The PDK used here is ASAP7 with modified .lib files: the timing, capacitance and power values were changed, while the .lef, .gds and wire RC files are unchanged. All results below are for the modified .lib, and differ from what the original PDK gives.

===== src/rtl/hex_uart_rx.sv =====
// hex_uart_rx: 8N1 asynchronous serial receiver feeding hex_ram.
// Each correctly framed character is loaded into CHR and announced with a
// one-cycle EN strobe. A stop bit sampled low gives a one-cycle FERR strobe.
// BUSY is high while a frame is in progress.
// Optional build macro HEX_RX_CRLF_FILTER_EN: when defined, correctly framed
// 8'h0A / 8'h0D characters are swallowed (no EN, CHR unchanged).
module hex_uart_rx #(
  parameter int CLKS_PER_BIT = 16
) (
  input  logic       CLK,
  input  logic       CLR,
  input  logic       RXD,
  output logic [7:0] CHR,
  output logic       EN,
  output logic       FERR,
  output logic       BUSY
);

  localparam int CW = $clog2(CLKS_PER_BIT) + 1;
  localparam logic [CW-1:0] FULL_BIT = CW'(CLKS_PER_BIT);
  localparam logic [CW-1:0] HALF_BIT = CW'(CLKS_PER_BIT / 2);

  typedef enum logic [2:0] {
    WAIT_HIGH,
    IDLE,
    START,
    DATA,
    STOP
  } state_t;

  state_t          state_reg, state_next;
  logic            rx_meta_reg, rxs_reg;
  logic [1:0]      sync_fill_reg;
  logic [CW-1:0]   cnt_reg;
  logic [2:0]      bit_reg;
  logic [7:0]      shift_reg;
  logic [7:0]      chr_reg;
  logic            en_reg, ferr_reg;
  logic            tick;
  logic            is_term;

  // The counter is loaded with a period length and the sample is taken on
  // the cycle it reads 1, so a load of N samples N cycles later.
  assign tick = (cnt_reg == CW'(1));

`ifdef HEX_RX_CRLF_FILTER_EN
  assign is_term = (shift_reg == 8'h0A) || (shift_reg == 8'h0D);
`else
  assign is_term = 1'b0;
`endif

  // Two-flop synchronizer. The flops reset high, so sync_fill_reg marks when
  // rxs has been refilled from the real line; WAIT_HIGH trusts rxs only after
  // that, otherwise a line held low through reset would look like a start.
  always_ff @(posedge CLK) begin
    if (CLR) begin
      rx_meta_reg   <= 1'b1;
      rxs_reg       <= 1'b1;
      sync_fill_reg <= 2'b00;
    end else begin
      rx_meta_reg   <= RXD;
      rxs_reg       <= rx_meta_reg;
      sync_fill_reg <= {sync_fill_reg[0], 1'b1};
    end
  end

  // State register.
  always_ff @(posedge CLK) begin
    if (CLR) state_reg <= WAIT_HIGH;
    else     state_reg <= state_next;
  end

  // Next-state logic.
  always_comb begin
    state_next = state_reg;
    case (state_reg)
      WAIT_HIGH: if (sync_fill_reg[1] && rxs_reg) state_next = IDLE;
      IDLE:      if (!rxs_reg) state_next = START;
      START:     if (tick) state_next = rxs_reg ? IDLE : DATA;
      DATA:      if (tick && (bit_reg == 3'd7)) state_next = STOP;
      STOP:      if (tick) state_next = rxs_reg ? IDLE : WAIT_HIGH;
      default:   state_next = WAIT_HIGH;
    endcase
  end

  // Bit timing, shift register, character latch and strobe registers.
  always_ff @(posedge CLK) begin
    if (CLR) begin
      cnt_reg   <= '0;
      bit_reg   <= '0;
      shift_reg <= '0;
      chr_reg   <= '0;
      en_reg    <= 1'b0;
      ferr_reg  <= 1'b0;
    end else begin
      en_reg   <= 1'b0;
      ferr_reg <= 1'b0;
      case (state_reg)
        IDLE: begin
          if (!rxs_reg) cnt_reg <= HALF_BIT;
        end
        START: begin
          if (tick) begin
            cnt_reg <= FULL_BIT;
            bit_reg <= 3'd0;
          end else begin
            cnt_reg <= cnt_reg - CW'(1);
          end
        end
        DATA: begin
          if (tick) begin
            shift_reg <= {rxs_reg, shift_reg[7:1]};
            bit_reg   <= bit_reg + 3'd1;
            cnt_reg   <= FULL_BIT;
          end else begin
            cnt_reg <= cnt_reg - CW'(1);
          end
        end
        STOP: begin
          if (tick) begin
            if (rxs_reg) begin
              if (!is_term) begin
                chr_reg <= shift_reg;
                en_reg  <= 1'b1;
              end
            end else begin
              ferr_reg <= 1'b1;
            end
          end else begin
            cnt_reg <= cnt_reg - CW'(1);
          end
        end
        default: ;
      endcase
    end
  end

  // Output decode.
  always_comb begin
    CHR  = chr_reg;
    EN   = en_reg;
    FERR = ferr_reg;
    BUSY = (state_reg == START) || (state_reg == DATA) || (state_reg == STOP);
  end

endmodule


===== config.mk =====
export PLATFORM = asap7
export DESIGN_NAME = hex_uart_rx
export DESIGN_NICKNAME = d
export VERILOG_FILES = /design/src/rtl/hex_uart_rx.sv
export SDC_FILE = /design/constraint.sdc
export NUM_CORES = 1
export LEC_CHECK = 0
export BUFFER_PORTS_ARGS = -buffer_cell BUFx4_ASAP7_75t_R
export CORE_AREA = 1 1 7.6 7.8
export CORNER = TC
export CTS_BUF_LIST = BUFx4_ASAP7_75t_R
export DETAILED_ROUTE_END_ITERATION = 10
export DIE_AREA = 0 0 8.6 8.8
export PLACE_DENSITY_LB_ADDON = 0.15
export SLEW_MARGIN = 20
export SYNTH_ARGS = -nofsm -noshare
export SYNTH_HDL_FRONTEND = slang
export SYNTH_SLANG_ARGS = --single-unit
export TC_NLDM_LIB_FILES = /design/modified/asap7sc7p5t_AO_RVT_TT_nldm_211120.lib /design/modified/asap7sc7p5t_INVBUF_RVT_TT_nldm_220122.lib /design/modified/asap7sc7p5t_OA_RVT_TT_nldm_211120.lib /design/modified/asap7sc7p5t_SIMPLE_RVT_TT_nldm_211120.lib /design/modified/asap7sc7p5t_SEQ_RVT_TT_nldm_220123.lib
export TNS_END_PERCENT = 10

===== constraint.sdc =====
# times in ps, capacitances in fF
create_clock -name CLK -period 790 [get_ports CLK]
set_clock_uncertainty 5 [all_clocks]
set_input_delay 118.5 -clock CLK [delete_from_list [all_inputs] [get_ports CLK]]
set_output_delay 118.5 -clock CLK [all_outputs]
set_load 0.5 [all_outputs]

===== asap7_excerpts/config.mk =====
# From asap7/config.mk (excerpt)
# The design's config.mk overrides what is set with ?=.
export DONT_USE_CELLS          = *x1p*_ASAP7* *xp*_ASAP7*
export DONT_USE_CELLS          += SDF* ICG*
export MIN_ROUTING_LAYER       ?= M2
export MIN_CLK_ROUTING_LAYER   ?= M4
export MAX_ROUTING_LAYER       ?= M7

===== asap7_excerpts/tech.lef =====
# From asap7/lef/asap7_tech_1x_201209.lef (excerpt)
LAYER M2
  TYPE ROUTING ;
  DIRECTION HORIZONTAL ;
  WIDTH 0.018 ;
  PITCH 0.045 0.036 ;
END M2
LAYER M3
  TYPE ROUTING ;
  DIRECTION VERTICAL ;
  PITCH 0.036 ;
  WIDTH 0.018 ;
END M3
LAYER M4
  TYPE ROUTING ;
  DIRECTION HORIZONTAL ;
  PITCH 0.048 ;
  WIDTH 0.024 ;
END M4
LAYER M5
  TYPE ROUTING ;
  DIRECTION VERTICAL ;
  PITCH 0.048 ;
  WIDTH 0.024 ;
END M5
LAYER M6
  TYPE ROUTING ;
  DIRECTION HORIZONTAL ;
  PITCH 0.064 ;
  WIDTH 0.032 ;
END M6
LAYER M7
  TYPE ROUTING ;
  DIRECTION VERTICAL ;
  PITCH 0.064 ;
  WIDTH 0.032 ;
  TYPE ROUTING ;
  DIRECTION VERTICAL ;
END M7
# From asap7/lef/asap7sc7p5t_28_R_1x_220121a.lef (excerpt)
SITE asap7sc7p5t
  CLASS CORE ;
  SIZE 0.054 BY 0.270 ;
END asap7sc7p5t

===== asap7_excerpts/setRC.tcl =====
# From asap7/setRC.tcl (excerpt)
# kohm/um and fF/um, for estimates until the routed wires are extracted.
set_layer_rc -layer M2 -resistance 4.62311E-02 -capacitance 1.84542E-01
set_layer_rc -layer M3 -resistance 3.63251E-02 -capacitance 1.53955E-01
set_layer_rc -layer M4 -resistance 2.03083E-02 -capacitance 1.89434E-01
set_layer_rc -layer M5 -resistance 1.93005E-02 -capacitance 1.71593E-01
set_layer_rc -layer M6 -resistance 1.18619E-02 -capacitance 1.76146E-01
set_layer_rc -layer M7 -resistance 1.25311E-02 -capacitance 1.47030E-01
set_wire_rc -signal -resistance 3.23151E-02 -capacitance 1.73323E-01
set_wire_rc -clock -resistance 5.13971E-02 -capacitance 1.44549E-01

===== asap7_excerpts/modified/cells.lib =====
/* modified .lib (not the original values) */
/* An excerpt, not the whole library; the values are the modified ones that the flow read. It holds,
   for a selection of cell families, the type with the most instances after synthesis of run 1. It
   also covers part of the worst setup path after synthesis of run 1. Some of that path's arcs have
   their delay table, with only the index points near the path's slews and loads. Of an arc's
   conditions, only those that set its delay on the path are kept. The other tables are samples, cut
   to their first index points. All files have the units and conditions of the first. Everything
   else is left out. */
/* /design/modified/asap7sc7p5t_AO_RVT_TT_nldm_211120.lib (modified) */
library (asap7sc7p5t_AO_RVT_TT_nldm_211120) {
  delay_model : table_lookup;
  capacitive_load_unit (1,ff);
  leakage_power_unit : "1pW";
  time_unit : "1ps";
  voltage_unit : "1V";
  nom_voltage : 0.7;
  lu_table_template (delay_template_7x7_x1) {
    variable_1 : input_net_transition;
    variable_2 : total_output_net_capacitance;
  }
  cell (AO21x1_ASAP7_75t_R) {
    area : 0.08748;
    leakage_power () {
      value : 114.053;
    }
    pin (Y) {
      direction : output;
      function : "(A1 * A2) + (B)";
      max_capacitance : 46.08;
    }
    pin (A1) {
      direction : input;
      capacitance : 0.700592;
    }
    pin (A2) {
      direction : input;
      capacitance : 0.718225;
    }
    pin (B) {
      direction : input;
      capacitance : 0.719129;
    }
  }
  cell (AO32x1_ASAP7_75t_R) {
    area : 0.11664;
    pin (Y) {
      direction : output;
      function : "(A1 * A2 * A3) + (B1 * B2)";
      max_capacitance : 46.08;
      timing () {
        related_pin : "B1";
        timing_sense : positive_unate;
        timing_type : combinational;
        when : "(A1 * A2 * !A3 * B2)";
        cell_fall (delay_template_7x7_x1) {
          index_1 ("5, 10, 20, 40");
          index_2 ("0.72, 1.44");
          values ( \
            "45.8586, 51.4285", \
            "48.1608, 53.9119", \
            "52.9147, 58.5178", \
            "63.5535, 69.134" \
          );
        }
      }
    }
    pin (A1) {
      direction : input;
      capacitance : 0.633023;
    }
    pin (A2) {
      direction : input;
      capacitance : 0.525259;
    }
    pin (A3) {
      direction : input;
      capacitance : 0.586312;
    }
    pin (B1) {
      direction : input;
      capacitance : 0.558244;
    }
    pin (B2) {
      direction : input;
      capacitance : 0.505428;
    }
  }
  cell (AOI21x1_ASAP7_75t_R) {
    area : 0.11664;
    pin (Y) {
      direction : output;
      function : "(!A1 * !B) + (!A2 * !B)";
      max_capacitance : 23.04;
      timing () {
        related_pin : "A1";
        timing_sense : negative_unate;
        timing_type : combinational;
        cell_rise (delay_template_7x7_x1) {
          index_1 ("20, 40, 80");
          index_2 ("0.36, 0.72, 1.44");
          values ( \
            "18.5042, 21.4935, 26.8785", \
            "22.8598, 26.5162, 32.9206", \
            "28.7728, 33.5752, 41.8177" \
          );
        }
      }
    }
    pin (A1) {
      direction : input;
      capacitance : 1.40178;
    }
    pin (A2) {
      direction : input;
      capacitance : 1.21374;
    }
    pin (B) {
      direction : input;
      capacitance : 1.42931;
    }
  }
}
/* /design/modified/asap7sc7p5t_INVBUF_RVT_TT_nldm_220122.lib (modified) */
library (asap7sc7p5t_INVBUF_RVT_TT_nldm_211120) {
  lu_table_template (delay_template_7x7_x1) {
    variable_1 : input_net_transition;
    variable_2 : total_output_net_capacitance;
  }
  cell (BUFx3_ASAP7_75t_R) {
    area : 0.08748;
    leakage_power () {
      value : 173.941;
    }
    pin (Y) {
      direction : output;
      function : "A";
      max_capacitance : 92.16;
      timing () {
        related_pin : "A";
        timing_sense : positive_unate;
        timing_type : combinational;
        cell_fall (delay_template_7x7_x1) {
          index_1 ("10, 20, 40, 80");
          index_2 ("2.88, 5.76");
          values ( \
            "28.3816, 33.5666", \
            "33.4462, 38.6025", \
            "42.1695, 47.4967", \
            "54.2445, 59.8825" \
          );
        }
      }
    }
    pin (A) {
      direction : input;
      capacitance : 0.849947;
    }
  }
  cell (INVx1_ASAP7_75t_R) {
    area : 0.04374;
    leakage_power () {
      value : 49.624;
    }
    pin (Y) {
      direction : output;
      function : "!A";
      max_capacitance : 46.08;
      timing () {
        related_pin : "A";
        timing_sense : negative_unate;
        timing_type : combinational;
        cell_rise (delay_template_7x7_x1) {
          index_1 ("5, 10");
          index_2 ("0.72, 1.44, 2.88");
          values ( \
            "8.15044, 11.6127, 18.3791", \
            "10.2652, 13.7068, 20.4292" \
          );
        }
      }
    }
    pin (A) {
      direction : input;
      capacitance : 0.644725;
    }
  }
}
/* /design/modified/asap7sc7p5t_OA_RVT_TT_nldm_211120.lib (modified) */
library (asap7sc7p5t_OA_RVT_TT_nldm_211120) {
  lu_table_template (delay_template_7x7_x1) {
    variable_1 : input_net_transition;
    variable_2 : total_output_net_capacitance;
  }
  power_lut_template (power_template_7x7_x1) {
    variable_1 : input_transition_time;
    variable_2 : total_output_net_capacitance;
  }
  cell (OA211x2_ASAP7_75t_R) {
    area : 0.11664;
    leakage_power () {
      value : 169.537;
    }
    pin (Y) {
      direction : output;
      function : "(A1 * B * C) + (A2 * B * C)";
      max_capacitance : 92.16;
      timing () {
        related_pin : "C";
        timing_sense : positive_unate;
        timing_type : combinational;
        when : "(A1 * A2 * B)";
        cell_fall (delay_template_7x7_x1) {
          index_1 ("80, 160");
          index_2 ("1.44, 2.88");
          values ( \
            "83.9596, 89.3755", \
            "113.314, 119.335" \
          );
        }
      }
      internal_power () {
        related_pin : "C";
        when : "(!A1 * A2 * B)";
        rise_power (power_template_7x7_x1) {
          index_1 ("5, 10, 20");
          index_2 ("1.44, 2.88, 5.76");
          values ( \
            "0.14961, 0.154524, 0.160803", \
            "0.148043, 0.153068, 0.159778", \
            "0.146927, 0.151566, 0.157873" \
          );
        }
      }
    }
    pin (A1) {
      direction : input;
      capacitance : 0.683329;
    }
    pin (A2) {
      direction : input;
      capacitance : 0.723671;
    }
    pin (B) {
      direction : input;
      capacitance : 0.551337;
    }
    pin (C) {
      direction : input;
      capacitance : 0.566236;
    }
  }
}
/* /design/modified/asap7sc7p5t_SIMPLE_RVT_TT_nldm_211120.lib (modified) */
library (asap7sc7p5t_SIMPLE_RVT_TT_nldm_211120) {
  lu_table_template (delay_template_7x7_x1) {
    variable_1 : input_net_transition;
    variable_2 : total_output_net_capacitance;
  }
  power_lut_template (power_template_7x7_x1) {
    variable_1 : input_transition_time;
    variable_2 : total_output_net_capacitance;
  }
  cell (AND3x1_ASAP7_75t_R) {
    area : 0.08748;
    leakage_power () {
      value : 97.7372;
    }
    pin (Y) {
      direction : output;
      function : "(A * B * C)";
      max_capacitance : 46.08;
      timing () {
        related_pin : "A";
        timing_sense : positive_unate;
        timing_type : combinational;
        cell_rise (delay_template_7x7_x1) {
          index_1 ("5, 10, 20");
          index_2 ("0.72, 1.44, 2.88");
          values ( \
            "21.4651, 25.1719, 31.5111", \
            "22.735, 26.4881, 32.7545", \
            "25.5438, 29.189, 35.5172" \
          );
        }
      }
    }
    pin (A) {
      direction : input;
      capacitance : 0.743091;
    }
    pin (B) {
      direction : input;
      capacitance : 0.696799;
    }
    pin (C) {
      direction : input;
      capacitance : 0.695885;
    }
  }
  cell (NAND2x1_ASAP7_75t_R) {
    area : 0.08748;
    leakage_power () {
      value : 74.8131;
    }
    pin (Y) {
      direction : output;
      function : "(!A) + (!B)";
      max_capacitance : 46.08;
      timing () {
        related_pin : "A";
        timing_sense : negative_unate;
        timing_type : combinational;
        cell_rise (delay_template_7x7_x1) {
          index_1 ("5, 10");
          index_2 ("0.72, 1.44, 2.88");
          values ( \
            "14.5279, 18.6778, 26.7719", \
            "16.9295, 21.2156, 29.2827" \
          );
        }
      }
      internal_power () {
        related_pin : "B";
        rise_power (power_template_7x7_x1) {
          index_1 ("5, 10");
          index_2 ("0.72, 1.44");
          values ( \
            "0.259819, 0.270155", \
            "0.249598, 0.257695" \
          );
        }
      }
    }
    pin (A) {
      direction : input;
      capacitance : 1.27734;
    }
    pin (B) {
      direction : input;
      capacitance : 1.27753;
    }
  }
  cell (NOR2x1_ASAP7_75t_R) {
    area : 0.08748;
    leakage_power () {
      value : 91.9103;
    }
    pin (Y) {
      direction : output;
      function : "(!A * !B)";
      max_capacitance : 46.08;
      timing () {
        related_pin : "A";
        timing_sense : negative_unate;
        timing_type : combinational;
        cell_rise (delay_template_7x7_x1) {
          index_1 ("5, 10, 20");
          index_2 ("0.72, 1.44");
          values ( \
            "8.54645, 11.13", \
            "9.93105, 12.535", \
            "12.1294, 15.0269" \
          );
        }
      }
    }
    pin (A) {
      direction : input;
      capacitance : 1.51205;
    }
    pin (B) {
      direction : input;
      capacitance : 1.53594;
    }
  }
  cell (OR3x1_ASAP7_75t_R) {
    area : 0.08748;
    leakage_power () {
      value : 79.0292;
    }
    pin (Y) {
      direction : output;
      function : "(A) + (B) + (C)";
      max_capacitance : 46.08;
    }
    pin (A) {
      direction : input;
      capacitance : 0.798537;
    }
    pin (B) {
      direction : input;
      capacitance : 0.746634;
    }
    pin (C) {
      direction : input;
      capacitance : 0.74702;
    }
  }
  cell (OR4x1_ASAP7_75t_R) {
    area : 0.10206;
    pin (Y) {
      direction : output;
      function : "(A) + (B) + (C) + (D)";
      max_capacitance : 46.08;
      timing () {
        related_pin : "C";
        timing_sense : positive_unate;
        timing_type : combinational;
        cell_fall (delay_template_7x7_x1) {
          index_1 ("20, 40, 80");
          index_2 ("0.72, 1.44");
          values ( \
            "46.8524, 51.7555", \
            "51.4824, 56.3698", \
            "58.6856, 63.7913" \
          );
        }
      }
    }
    pin (A) {
      direction : input;
      capacitance : 0.804836;
    }
    pin (B) {
      direction : input;
      capacitance : 0.745004;
    }
    pin (C) {
      direction : input;
      capacitance : 0.739499;
    }
    pin (D) {
      direction : input;
      capacitance : 0.765763;
    }
  }
  cell (XNOR2x2_ASAP7_75t_R) {
    area : 0.16038;
    leakage_power () {
      value : 201.056;
    }
    pin (Y) {
      direction : output;
      function : "(A * B) + (!A * !B)";
      max_capacitance : 92.16;
      timing () {
        related_pin : "A";
        timing_sense : positive_unate;
        timing_type : combinational;
        when : "B";
        cell_rise (delay_template_7x7_x1) {
          index_1 ("5, 10");
          index_2 ("1.44, 2.88");
          values ( \
            "24.3551, 28.4654", \
            "25.6392, 29.7489" \
          );
        }
      }
    }
    pin (A) {
      direction : input;
      capacitance : 0.972655;
    }
    pin (B) {
      direction : input;
      capacitance : 0.940348;
    }
  }
}
/* /design/modified/asap7sc7p5t_SEQ_RVT_TT_nldm_220123.lib (modified) */
library (asap7sc7p5t_SEQ_RVT_TT_nldm_220123) {
  lu_table_template (delay_template_7x7) {
    variable_1 : input_net_transition;
    variable_2 : total_output_net_capacitance;
  }
  power_lut_template (passive_power_template_7x1) {
    variable_1 : input_transition_time;
  }
  cell (DFFHQNx1_ASAP7_75t_R) {
    area : 0.2916;
    leakage_power () {
      value : 291.766;
    }
    pin (QN) {
      direction : output;
      function : "IQN";
      max_capacitance : 46.08;
      timing () {
        related_pin : "CLK";
        timing_sense : non_unate;
        timing_type : rising_edge;
        cell_fall (delay_template_7x7) {
          index_1 ("5, 10");
          index_2 ("5.76, 11.52");
          values ( \
            "114.194, 147.204", \
            "116.976, 149.978" \
          );
        }
      }
    }
    pin (CLK) {
      direction : input;
      capacitance : 0.469989;
      internal_power () {
        when : "(!D * !QN)";
        fall_power (passive_power_template_7x1) {
          index_1 ("5, 10");
          values ( \
            "0.619744, 0.616037" \
          );
        }
      }
    }
    pin (D) {
      direction : input;
      capacitance : 0.553234;
    }
    ff (IQN,IQNN) {
      clocked_on : "CLK";
      next_state : "!D";
    }
  }
}

Results with the modified .lib:
Yosys cells after proc, flatten, opt, wreduce, memory -nomap -nowiden --
Cells that the tools add are included.
Storage, ports and cells: register bits 33, bits of input ports 3, output and inout bits 11, logic and storage cells 60
Operators by class: equality and inequality tests 13, reductions and logical operators 14, multiplexer cells 18, add/sub/neg operators 2, bitwise operators 2
Operators with widths (count):
- 3-bit 2-to-1 mux | 7
- 5-bit 2-to-1 mux | 3
- 3-bit case mux with 5 select lines | 1
- 5-bit case mux with 3 select lines | 1
- 2-bit != test (second input constant) | 7
- 3-bit AND reduction | 3
- 3-bit by 2-bit == test with 1-bit output (second input constant) | 2
- 3-bit == test (second input constant) | 2
- 3-bit case mux with 2 select lines | 1
- 5-bit by 1-bit == test with 1-bit output (second input constant) | 1
- 5-bit AND reduction | 1
- 5-bit by 1-bit subtractor with 5-bit output (second input constant) | 1
- 1-bit 2-to-1 mux | 4
- 3-bit by 1-bit adder with 3-bit output (second input constant) | 1
- 3-bit by 1-bit == test with 1-bit output (second input constant) | 1
- 3-bit zero test | 1
- 3-bit nonzero test | 1
- 3-bit OR reduction | 1
- 1-bit logical AND | 2
- 1-bit logical OR | 2
- 2-bit 2-to-1 mux | 1
- 1-bit NOT | 2
- 2-bit AND reduction | 1
- 2-bit nonzero test | 1
- 2-bit OR reduction | 1

Logic depth before layout (Yosys ltp) --
Gate-level depths: netlist of run 1.
word-level depth 4, depth in mapped cells 7, depth with buffers taken out 5

Least setup slack after synthesis of run 1 --
No wires, ideal clock.
path kind flip-flop to flip-flop, start register state_reg[2], end register state_reg[0], slack 389.2 ps, data required time 757.4 ps, path buffers 1, clock period less this slack 400.8 ps, cell stages (with the launch flop) 6, data arrival time 368.2 ps, library setup time 27.6 ps, cell sequence DFFHQNx1 -> OA211x2 -> AO32x1 -> BUFx3 -> OR4x1 -> AOI21x1
On the way: cells in the longest elaborated chain, start to end 3, elaborated cells between the ends (all ways) 12, those cells by class eq/ne: 9; mux: 1; reduce/logical: 2
Ends and longest elaborated chain:
- start, declared | RTL line 31 | state_t state_reg, state_next;
- start signal, assigned | RTL line 70 | else state_reg <= state_next;
- 3-bit by 2-bit == test with 1-bit output (tied with other cells) | RTL line 76 | case (state_reg)
- 2-bit != test (no source line)
- 5-bit AND reduction (no source line)
Parallel ways exist; a longest one is shown, timed or not. A chain may end at the register's enable or synchronous reset.

Final worst setup path of run 1 --
start register state_reg[2], end output port BUSY
On the way: cells in the longest elaborated chain, start to end 3, elaborated cells between the ends (all ways) 5, those cells by class eq/ne: 3; reduce/logical: 2
Ends and longest elaborated chain:
- 3-bit by 2-bit == test with 1-bit output | RTL line 143 | BUSY = (state_reg == START) || (state_reg == DATA) || (state_reg == STOP);
- 1-bit logical OR | RTL line 143
- 1-bit logical OR (*) | RTL line 143
- end, declared | RTL line 16 | output logic BUSY
Every way passes the cells marked *; elsewhere a longest branch is shown, timed or not.

Use of the excerpt's cells after synthesis of run 1 --
Instances and area:
- DFFHQNx1 | count 33, area 9.623 um2
- NAND2x1 | count 22, area 1.925 um2
- INVx1 | count 19, area 0.831 um2
- OA211x2 | count 18, area 2.100 um2
- OR3x1 | count 8, area 0.700 um2
- AO21x1 | count 6, area 0.525 um2
- AOI21x1 | count 5, area 0.583 um2
- AND3x1 | count 5, area 0.437 um2
- BUFx3 | count 3, area 0.262 um2
- NOR2x1 | count 3, area 0.262 um2
- AO32x1 | count 2, area 0.233 um2
- XNOR2x2 | count 1, area 0.160 um2
- OR4x1 | count 1, area 0.102 um2
- other types (20) | count 41, area 4.418 um2
- all cells | count 167, area 22.162 um2

Worst setup path after synthesis of run 1, arc by arc --
No wires, ideal clock.
Start of the path: path kind flip-flop to flip-flop, launch clock arrival 0.0 ps
Arcs:
- DFFHQNx1 | arc CLK -> QN, edge in and out rise -> fall, input slew 0.0 ps, load capacitance 6.73 fF, cell delay 117.0 ps, arrival at the output 117.0 ps
- OA211x2 | arc C -> Y, edge in and out fall -> fall, input slew 94.7 ps, load capacitance 0.56 fF, cell delay 86.0 ps, arrival at the output 202.9 ps
- AO32x1 | arc B1 -> Y, edge in and out fall -> fall, input slew 19.1 ps, load capacitance 0.85 fF, cell delay 53.5 ps, arrival at the output 256.4 ps
- BUFx3 | arc A -> Y, edge in and out fall -> fall, input slew 20.8 ps, load capacitance 5.57 fF, cell delay 38.6 ps, arrival at the output 295.1 ps
- OR4x1 | arc C -> Y, edge in and out fall -> fall, input slew 23.7 ps, load capacitance 1.40 fF, cell delay 52.4 ps, arrival at the output 347.4 ps
- AOI21x1 | arc A1 -> Y, edge in and out fall -> rise, input slew 23.0 ps, load capacitance 0.55 fF, cell delay 20.8 ps, arrival at the output 368.2 ps
End of the path: data arrival time 368.2 ps, data required time 757.4 ps, slack 389.2 ps

Results with the modified .lib:
==> impl_metrics.ini, run 1 <==
[cts]
postCtsSetupRepairBufs = 0
clock_path_buffers = 2
cts_max_level = 2
ctsHoldBuffers = 0
cts_buffers = 5
root_buffer = BUFx4
post_cts_resized = 0
cts_tree = done
clk_pin_slew_ps = 28
clkSinkCount = 33
clock_latency_ps = 79

[worst_hold_path]
hp-class = in -> reg
hold_start = RXD
min_to = rx_meta_reg
holdPathStages = 2

[power]
p_int_mw = 0.0733
leakage_nw = 25.4
power.switching_mw = 0.0261
switching_share_pct = 26.2
comb_power_share_pct = 11.6
p_total_mw = 0.0994
p_seq_share_pct = 57.1
p_per_area_nw_per_um2 = 4010
vdd_drop_max_mv = 0.918
clockPowerShare_pct = 31.3

[drt]
first_pass_iters = 2
wl_m4_um = 26
first_iter_violations = 35
final_antenna_net_count = 0
drt-m2-wl_um = 147
topRoutingLayerUsed = M5
drc = 0
vias = 1426
dr_wl_m3_um = 163
drt_wl_total_um = 347
routed_via_density = 6.25
drt-wirelength-per-cell_um = 1.52

[logic_synthesis]
avgSynthCellArea_um2 = 0.133
syn_nets = 170
yosysSeqAreaShare_pct = 43.4
ys_types = 33
ys_warn_count = 1
synth_cells = 167
ys_ff_latch = 33
syn_area_um2 = 22.2

[layout]
final_common_cell = DFFHQNx1
drive_gt1_share_pct = 34.4
layout_common_cells = 33 x DFFHQNx1, 22 x NAND2x1, 20 x INVx1, 18 x OA211x2, 18 x BUFx4
nNetsFinal = 182
diodes = 0
regArea_um2 = 9.62
fillers = 229
multi_input_area_um2 = 10.6
syn_to_final_growth_pct = 11.8

[sta]
fin_crit_sh_pct = 62.7
worst_slew_pin_slew_ps = 209
post-route-min-period_ps = 496
setup_tns_ps = 0
worst_slack_ps = 294
hold_violations = 0
finalSetupViolCount = 0
fmax_mhz = 2020
slew_headroom_pct = 34.7
rsz0062_at_grt = no
slew_viol_final = 0

[placement]
portBuffers = 13
dpl_worst_slack_ps = 364
dp_hpwl_um = 247
gp_congestion = 0.482

[floorplanning]
io_pins = 14
placementRows = 24
core-area_um2 = 42.3
start_util_pct = 52.3
die_h_um = 8.80
die_w_um = 8.60
dieArea_um2 = 75.7

[critical_path]
cpPeakStageDelay_ps = 135
end_kind = output port
crit_slowest_cell = DFFHQNx1
worst_r2r_path_depth = 4
r2r-start = state_reg[2]
cp_data_arrival_time_ps = 372
cp_max_fo = 7
path_cells = INVx3 -> AND3x1 -> OR2x2 -> BUFx4
reg2reg_to = state_reg[0]
required_ps = 667
crit_type = reg -> out
r2r_slack_ps = 362
worstSetupStartpointType = flop

[global_routing]
grt_first_pass_wirelength_um = 575
grt_pass1_vias = 1345
grt_max_degree = 25
grt.total_usage_pct = 5.92
grt_remaining_overflow = 0

[job]
drv_cap = 0

[outcome]
status = complete, no violations
routing by layer:
layer / vias to the layer above / track usage [%]
M7: - / 0
M6: 0 / 0
M5: 0 / 2.36
M4: 11 / 2.14
M3: 65 / 11.1
M2: 755 / 13.3
M1: 595 / -
worst max-delay path: cells and delay by family, from the launching register on:
kind,cells,cell delay [ps]
and+or+nand+nor,2,89
buffers and inverters,2,68
DFF,1,135
power by group through the flow:
stage / clock (mW) / combinational [mW] / sequential (mW)
global placement: 0 / 0.0114 / 0.0590
floorplan: 0 / 0.0109 / 0.0589
CTS: 0.0316 / 0.0116 / 0.0567
global route: 0.0331 / 0.0120 / 0.0568
detailed placement: 0 / 0.0116 / 0.0591
finish: 0.0311 / 0.0115 / 0.0567
logic make-up (layout without fill, tap and decap cells):
kind of cell,Yosys count,in the layout,synth area share (%)
and+or+nand+nor,58,58,24.5
xor gates and xnor gates,1,1,0.724
buffers and inverters,32,45,8.88
AOI/OAI and AO/OA,43,43,22.4
DFF,33,33,43.4
area by class of cell:
type	instances	share of cell area, %
multi-input cells	102	42.6
flip-flops and latches	33	38.8
well taps	48	5.65
repair buffers	13	5.35
inverters	24	4.82
clock buffers	5	2.06
clock inverters	3	0.647
per-stage QoR:
step	hold WS [ps]	std cells	utilization, %	instance area [um2]
final	66.2	228	58.5	24.8
after global routing	62.4	228	58.5	24.8
after CTS	64.7	228	58.5	24.8
after detailed placement	73.6	220	57.0	24.1
after global placement	73.7	220	57.0	24.1
after floorplan	71.9	167	-	22.2
cells in the mapped netlist:
cell / count / area, um2
AND4x2: 1 / 0.117
NAND2x2: 1 / 0.146
BUFx3: 3 / 0.262
AOI211x1: 1 / 0.175
BUFx6f: 2 / 0.292
BUFx2: 3 / 0.219
AND2x2: 3 / 0.262
AO21x1: 6 / 0.525
INVx3: 2 / 0.146
AOI21x1: 5 / 0.583
AND2x4: 1 / 0.146
DFFHQNx1: 33 / 9.62
OAI21x1: 3 / 0.350
AO22x1: 1 / 0.131
NOR2x1: 3 / 0.262
AND3x1: 5 / 0.437
XNOR2x2: 1 / 0.160
INVx1: 19 / 0.831
AND4x1: 4 / 0.408
NAND2x1: 22 / 1.92
OR3x2: 1 / 0.102
OR5x1: 2 / 0.233
NOR3x1: 1 / 0.160
INVx5: 1 / 0.102
OA31x2: 1 / 0.219
OR4x1: 1 / 0.102
OR2x2: 5 / 0.437
INVx2: 2 / 0.117
AO32x1: 2 / 0.233
OA211x2: 18 / 2.10
AO221x1: 1 / 0.146
OA21x2: 5 / 0.510
OR3x1: 8 / 0.700
worst max path at each step:
stage                  from      endpoint  slack, ps  cells past startpoint
3_5_place_dp     cnt_reg[0]    cnt_reg[4]        364                      5
5_1_grt        state_reg[2]          BUSY        285                      4
3_3_place_gp     cnt_reg[0]    cnt_reg[4]        374                      5
6_report       state_reg[2]          BUSY        294                      4
4_1_cts        state_reg[2]          BUSY        296                      4
2_1_floorplan  state_reg[2]  state_reg[0]        389                      5
(Power assumes the default switching activity.)
==> run 2: changes to the inputs <==
Settings changed: ABC_AREA from default to 1, CORE_AREA 1 1 7.6 7.8 to 1 1 8.1 8.3, DIE_AREA 0 0 8.6 8.8 to 0 0 9.1 9.3.
Clock period 790 ps to 510 ps, I/O delays scaled along.
Results with the modified .lib:
==> run 2 against run 1 <==
Net effect:
- die area increased by 12%
- first-iteration DRC count shrank 69%
- largest power group is now combinational cells
- worst setup slack lost 230 ps
- clock power up 56%
- largest cell class unchanged
- count of clock-buffer cells in the layout unchanged
- routed wire length grew 1.7%
- sequential cell count stayed put
- cell area up 13%
- highest routed layer unchanged
- register-to-register slack got worse by 210 ps
==> impl_metrics.ini, run 2 <==
[sta]
worst_slew_pin_slew_ps = 164
post-route-min-period_ps = 441
rsz0062_at_grt = no
setup_tns_ps = 0
fin_hold_ws_ps = 12.7
fin_crit_sh_pct = 86.5
fmax_mhz = 2270
finalSetupViolCount = 0
hold_violations = 0
slew_headroom_pct = 48.8
slew_viol_final = 0

[cts]
clk_pin_slew_ps = 28
root_buffer = BUFx4
ctsHoldBuffers = 0
postCtsSetupRepairBufs = 0
post_cts_resized = 0
cts_max_level = 2
clkSinkCount = 33
clock_latency_ps = 79
cts_tree = done
cts_buffers = 5
clock_path_buffers = 2

[placement]
place_inst = 262
dp_hpwl_um = 262
portBuffers = 13
gp_congestion = 0.509

[floorplanning]
start_util_pct = 50.9
io_pins = 14
die_h_um = 9.30
core-area_um2 = 49.7
placementRows = 26
dieArea_um2 = 84.6
die_w_um = 9.10

[drt]
drc = 0
routed_via_density = 5.45
vias = 1467
first_iter_violations = 11
first_pass_iters = 2
final_antenna_net_count = 0
drt-wirelength-per-cell_um = 1.31
drt_wl_total_um = 353

[critical_path]
cp_top_family = flip-flops
crit_type = reg -> out
crit_slowest_cell = DFFHQNx1
cp_max_fo = 6
cpPeakStageDelay_ps = 128
crit_buf_inv = 3
cp_data_arrival_time_ps = 359
worstSetupStartpointType = flop
required_ps = 429
end_kind = output port
path_cells = INVx3 -> AND3x4 -> NOR2x2 -> INVx5 -> BUFx4

[layout]
diodes = 0
final_common_cell = NOR2x1
fillers = 273
utilization_pct = 56.5
drive_gt1_share_pct = 33.2
final_cell_count_no_fill = 269
syn_to_final_growth_pct = 11.0
nNetsFinal = 220
layout_common_cells = 47 x NOR2x1, 33 x DFFHQNx1, 32 x INVx1, 20 x AND2x2, 18 x BUFx4

[logic_synthesis]
synth_most_common_cell = NOR2x1
ys_ff_latch = 33
synth.area.top_cells = DFFHQNx1 38%, NOR2x1 16%, AND2x2 6.9%
ys_types = 27
ys_warn_count = 1
synth_cells = 202
async_flop_share_pct = 0
syn_nets = 205
yosys-top-cells-count = 47 x NOR2x1, 33 x DFFHQNx1, 32 x INVx1
avgSynthCellArea_um2 = 0.125
synth.top_cell.area_share_pct = 38.0
synth_largest_area_cell = DFFHQNx1
yosysSeqAreaShare_pct = 38.0
synth_ff_type = DFFHQNx1
syn_area_um2 = 25.3

[global_routing]
grt_max_degree = 22
grt_remaining_overflow = 0
grt.total_usage_pct = 5.55
grt_first_pass_wirelength_um = 597
grt_pass1_vias = 1425

[power]
p_per_area_nw_per_um2 = 10900
vdd_drop_max_mv = 2.46
comb_power_share_pct = 47.0
clockPowerShare_pct = 15.8
switching_share_pct = 42.2
p_seq_share_pct = 37.2
power.switching_mw = 0.130
leakage_nw = 27.4
p_int_mw = 0.177

[job]
drv_cap = 0

[worst_hold_path]
hp-class = in -> reg

[outcome]
status = complete, no violations
## run 2: cell types whose count changed after synthesis, sizes merged, moves of 4 or more
cell	delta
AND3	+8
NOR2	+48
AND4	-4
NOR3	+7
AND2	+19
OA211	-18
AO21	+4
AOI21	-4
OR3	-8
OR2	-5
NAND2	-21
INV	+12
OA21	+7
## run 2: cells by family after synthesis
| group | share of synthesized area (%) |
|---|---|
| DFF | 38.0 |
| and+or+nand+nor | 40.1 |
| xor gates and xnor gates | 1.90 |
| AOI/OAI and AO/OA | 10.2 |
| buffers and inverters | 9.74 |
## run 2: path summary, 6_finish.rpt
check | end | slack (ps) | cells past startpoint | from
max | BUSY | 69 | 5 | state_reg[2]
min | rx_meta_reg | 13 | 3 | RXD
min reg2reg | sync_fill_reg[1] | 72 | 1 | sync_fill_reg[0]
max reg2reg | cnt_reg[3] | 149 | 8 | state_reg[0]
## run 2: power groups by stage
stage                     logic [mW]  clock network (mW)  registers [mW]
final                          0.144              0.0485           0.114
after global routing           0.151              0.0516           0.115
after CTS                      0.145              0.0493           0.114
after detailed placement       0.144                   0           0.118
after global placement         0.143                   0           0.117
after floorplan                0.134                   0           0.116
## run 2: final cells by class
type / instances / area [um2] / share of cell area [%]
Clock buffer: 5 / 0.510 / 1.82
Clock inverter: 2 / 0.131 / 0.468
Inverter: 36 / 1.75 / 6.23
Multi-Input combinational cell: 128 / 13.2 / 47.1
Sequential cell: 33 / 9.62 / 34.3
Tap cell: 52 / 1.52 / 5.40
Timing Repair Buffer: 13 / 1.33 / 4.73
## run 2: worst register-to-register path, stage delays in order, from the launching register on
cell and delay, ps:
DFFHQNx1 136, INVx4 35, AND3x2 50, AND2x4 29, NOR2x2 13, NOR2x2 22, INVx4 18, AND2x4 23
NOR3x1 10
## run 2: layer usage
layer | routed length (um) | global-route usage [%]
M2 | 159 | 12.8
M4 | 21 | 2.57
M6 | 0 | 0
M3 | 167 | 10.6
M7 | 0 | 0
M5 | 5 | 1.15
## run 2: metrics by stage
stage	worst slack, ps	cell area, um2	total power, mW
global placement	157	27.4	0.261
floorplan	165	25.3	0.251
global route	59.3	28.1	0.317
finish	69.0	28.1	0.307
detailed placement	151	27.4	0.262
CTS	68.6	28.1	0.308
==> run 3: changes to the inputs <==
Settings changed: BUFFER_PORTS_ARGS -buffer_cell BUFx4_ASAP7_75t_R to default, DONT_BUFFER_PORTS from default to 1.
Clock period 510 ps to 390 ps, I/O delays scaled along.
Results with the modified .lib:
==> run 3 against run 2 <==
Net effect:
- die area unchanged
- non-clock buffer count shrank 8
- critical path depth decreased by 2
- sequential share of layout area increased by 1.1 points
- worst setup slack got worse by 54 ps
- first-iteration DRC count rose to 3.5 times the previous value
==> impl_metrics.ini, run 3 (synthesized netlist as in run 2, its figures left out) <==
[sta]
worst_slew_pin_slew_ps = 187
fmax_mhz = 2670
slew_viol_final = 0
post-route-min-period_ps = 375
finalSetupViolCount = 0
slew_headroom_pct = 41.5
rsz0062_at_grt = no
setup_tns_ps = 0
hold_violations = 0
fin_crit_sh_pct = 96.1

[global_routing]
grt_remaining_overflow = 0
grt_first_pass_wirelength_um = 607
grt.total_usage_pct = 5.70
grt_pass1_vias = 1390
grt_max_degree = 21

[drt]
drt_wl_total_um = 355
final_antenna_net_count = 0
drc = 0
routed_via_density = 5.53
drt-m2-wl_um = 147
dr_wl_m3_um = 169
wl_m4_um = 27
drt-wirelength-per-cell_um = 1.35
first_pass_iters = 2
first_iter_violations = 39
vias = 1448

[layout]
final_common_cell = NOR2x1
regArea_um2 = 9.65
utilization_pct = 55.0
design_area_um2 = 27.3
nNetsFinal = 212
diodes = 0
fillers = 285
layout_common_cells = 47 x NOR2x1, 32 x INVx1, 31 x DFFHQNx1, 20 x AND2x2, 12 x OA21x2
multi_input_area_um2 = 13.2
syn_to_final_growth_pct = 7.90
drive_gt1_share_pct = 31.9

[floorplanning]
die_w_um = 9.10
die_h_um = 9.30
core-area_um2 = 49.7
start_util_pct = 50.9
dieArea_um2 = 84.6
placementRows = 26
io_pins = 14

[critical_path]
cp_max_fo = 7
path_cells = AND3x4 -> NOR2x2 -> INVx5
reg2reg_to = cnt_reg[3]
cp_data_arrival_time_ps = 311
end_kind = output port
r2r-start = state_reg[0]
r2r_slack_ps = 30
crit_slowest_cell = DFFHQNx2
worstSetupStartpointType = flop
cpPeakStageDelay_ps = 138
worst_r2r_path_depth = 8
required_ps = 327
crit_type = reg -> out

[placement]
gp_congestion = 0.533
portBuffers = 0
dp_hpwl_um = 265
place_area_um2 = 26.2

[power]
vdd_drop_max_mv = 2.88
p_per_area_nw_per_um2 = 15000
leakage_nw = 25.8

[job]
drv_cap = 0

[cts]
cts_buffers = 5
clock_path_buffers = 2
cts_tree = done
clk_pin_slew_ps = 29
clkSinkCount = 33
cts_max_level = 2
root_buffer = BUFx4
clock_latency_ps = 79

[worst_hold_path]
holdPathStages = 1
min_to = sync_fill_reg[0]
hp-class = in -> reg
hold_start = CLR

[outcome]
status = complete, no violations
[run 3: cell count changes in the layout (fill, tap and decap cells not counted)]
cell	change
BUFx4	-11
BUFx2	+3
BUFx3	+2
DFFHQNx1	-2
DFFHQNx2	+2
INVx3	-1
[run 3: worst max path at each step]
stage                       from         end  slack [ps]
global placement    state_reg[0]  cnt_reg[3]          38
CTS                 state_reg[1]        BUSY           3
floorplan           state_reg[0]  cnt_reg[3]          45
detailed placement  state_reg[0]  cnt_reg[3]          35
global route        state_reg[1]        BUSY           8
finish              state_reg[1]        BUSY          15
[run 3: what timing repair did]
action,4_1_cts,5_1_grt
hold endpoints to repair,20,0
hold buffers,3,0
gates resized for setup,1,1
endpoints found under the setup margin,1,1
setup buffers,0,1
[run 3: where the power goes]
group | internal, mW | leakage, nW | switching (mW)
registers | 0.130 | 9.40 | 0.0169
clock network | 0.0381 | 0.760 | 0.0335
logic | 0.0736 | 15.7 | 0.118
[run 3: per-layer routing]
layer / track usage, % / part of all wire (%) / vias up
M1: - / - / 628
M6: 0 / 0 / 0
M7: 0 / 0 / -
M5: 1.90 / 2.8 / 0
M3: 10.9 / 48 / 43
M2: 12.3 / 41 / 764
M4: 2.77 / 7.6 / 13
[run 3: per-stage QoR]
step                cells  setup slack (ps)  hold slack, ps  power [mW]
CTS                   261              2.87            4.67       0.410
global placement      250              38.4            48.3       0.338
floorplan             202              44.6            50.8       0.328
global route          262              7.76            6.25       0.424
finish                262              15.4            5.76       0.411
detailed placement    250              34.7            48.5       0.340
[run 3: cell type report]
type / instances / area share, %
clock buffer: 7 / 2.62
clock inverter: 1 / 0.214
inverter: 36 / 6.41
multi-input combinational: 128 / 48.4
sequential: 33 / 35.4
tap: 52 / 5.56
timing repair buffer: 5 / 1.44
[run 3: critical path, delay by kind of cell, from the launching register on]
family | cells | cell delay [ps]
DFF | 1 | 138
and+or+nand+nor | 2 | 76
buffers and inverters | 1 | 15
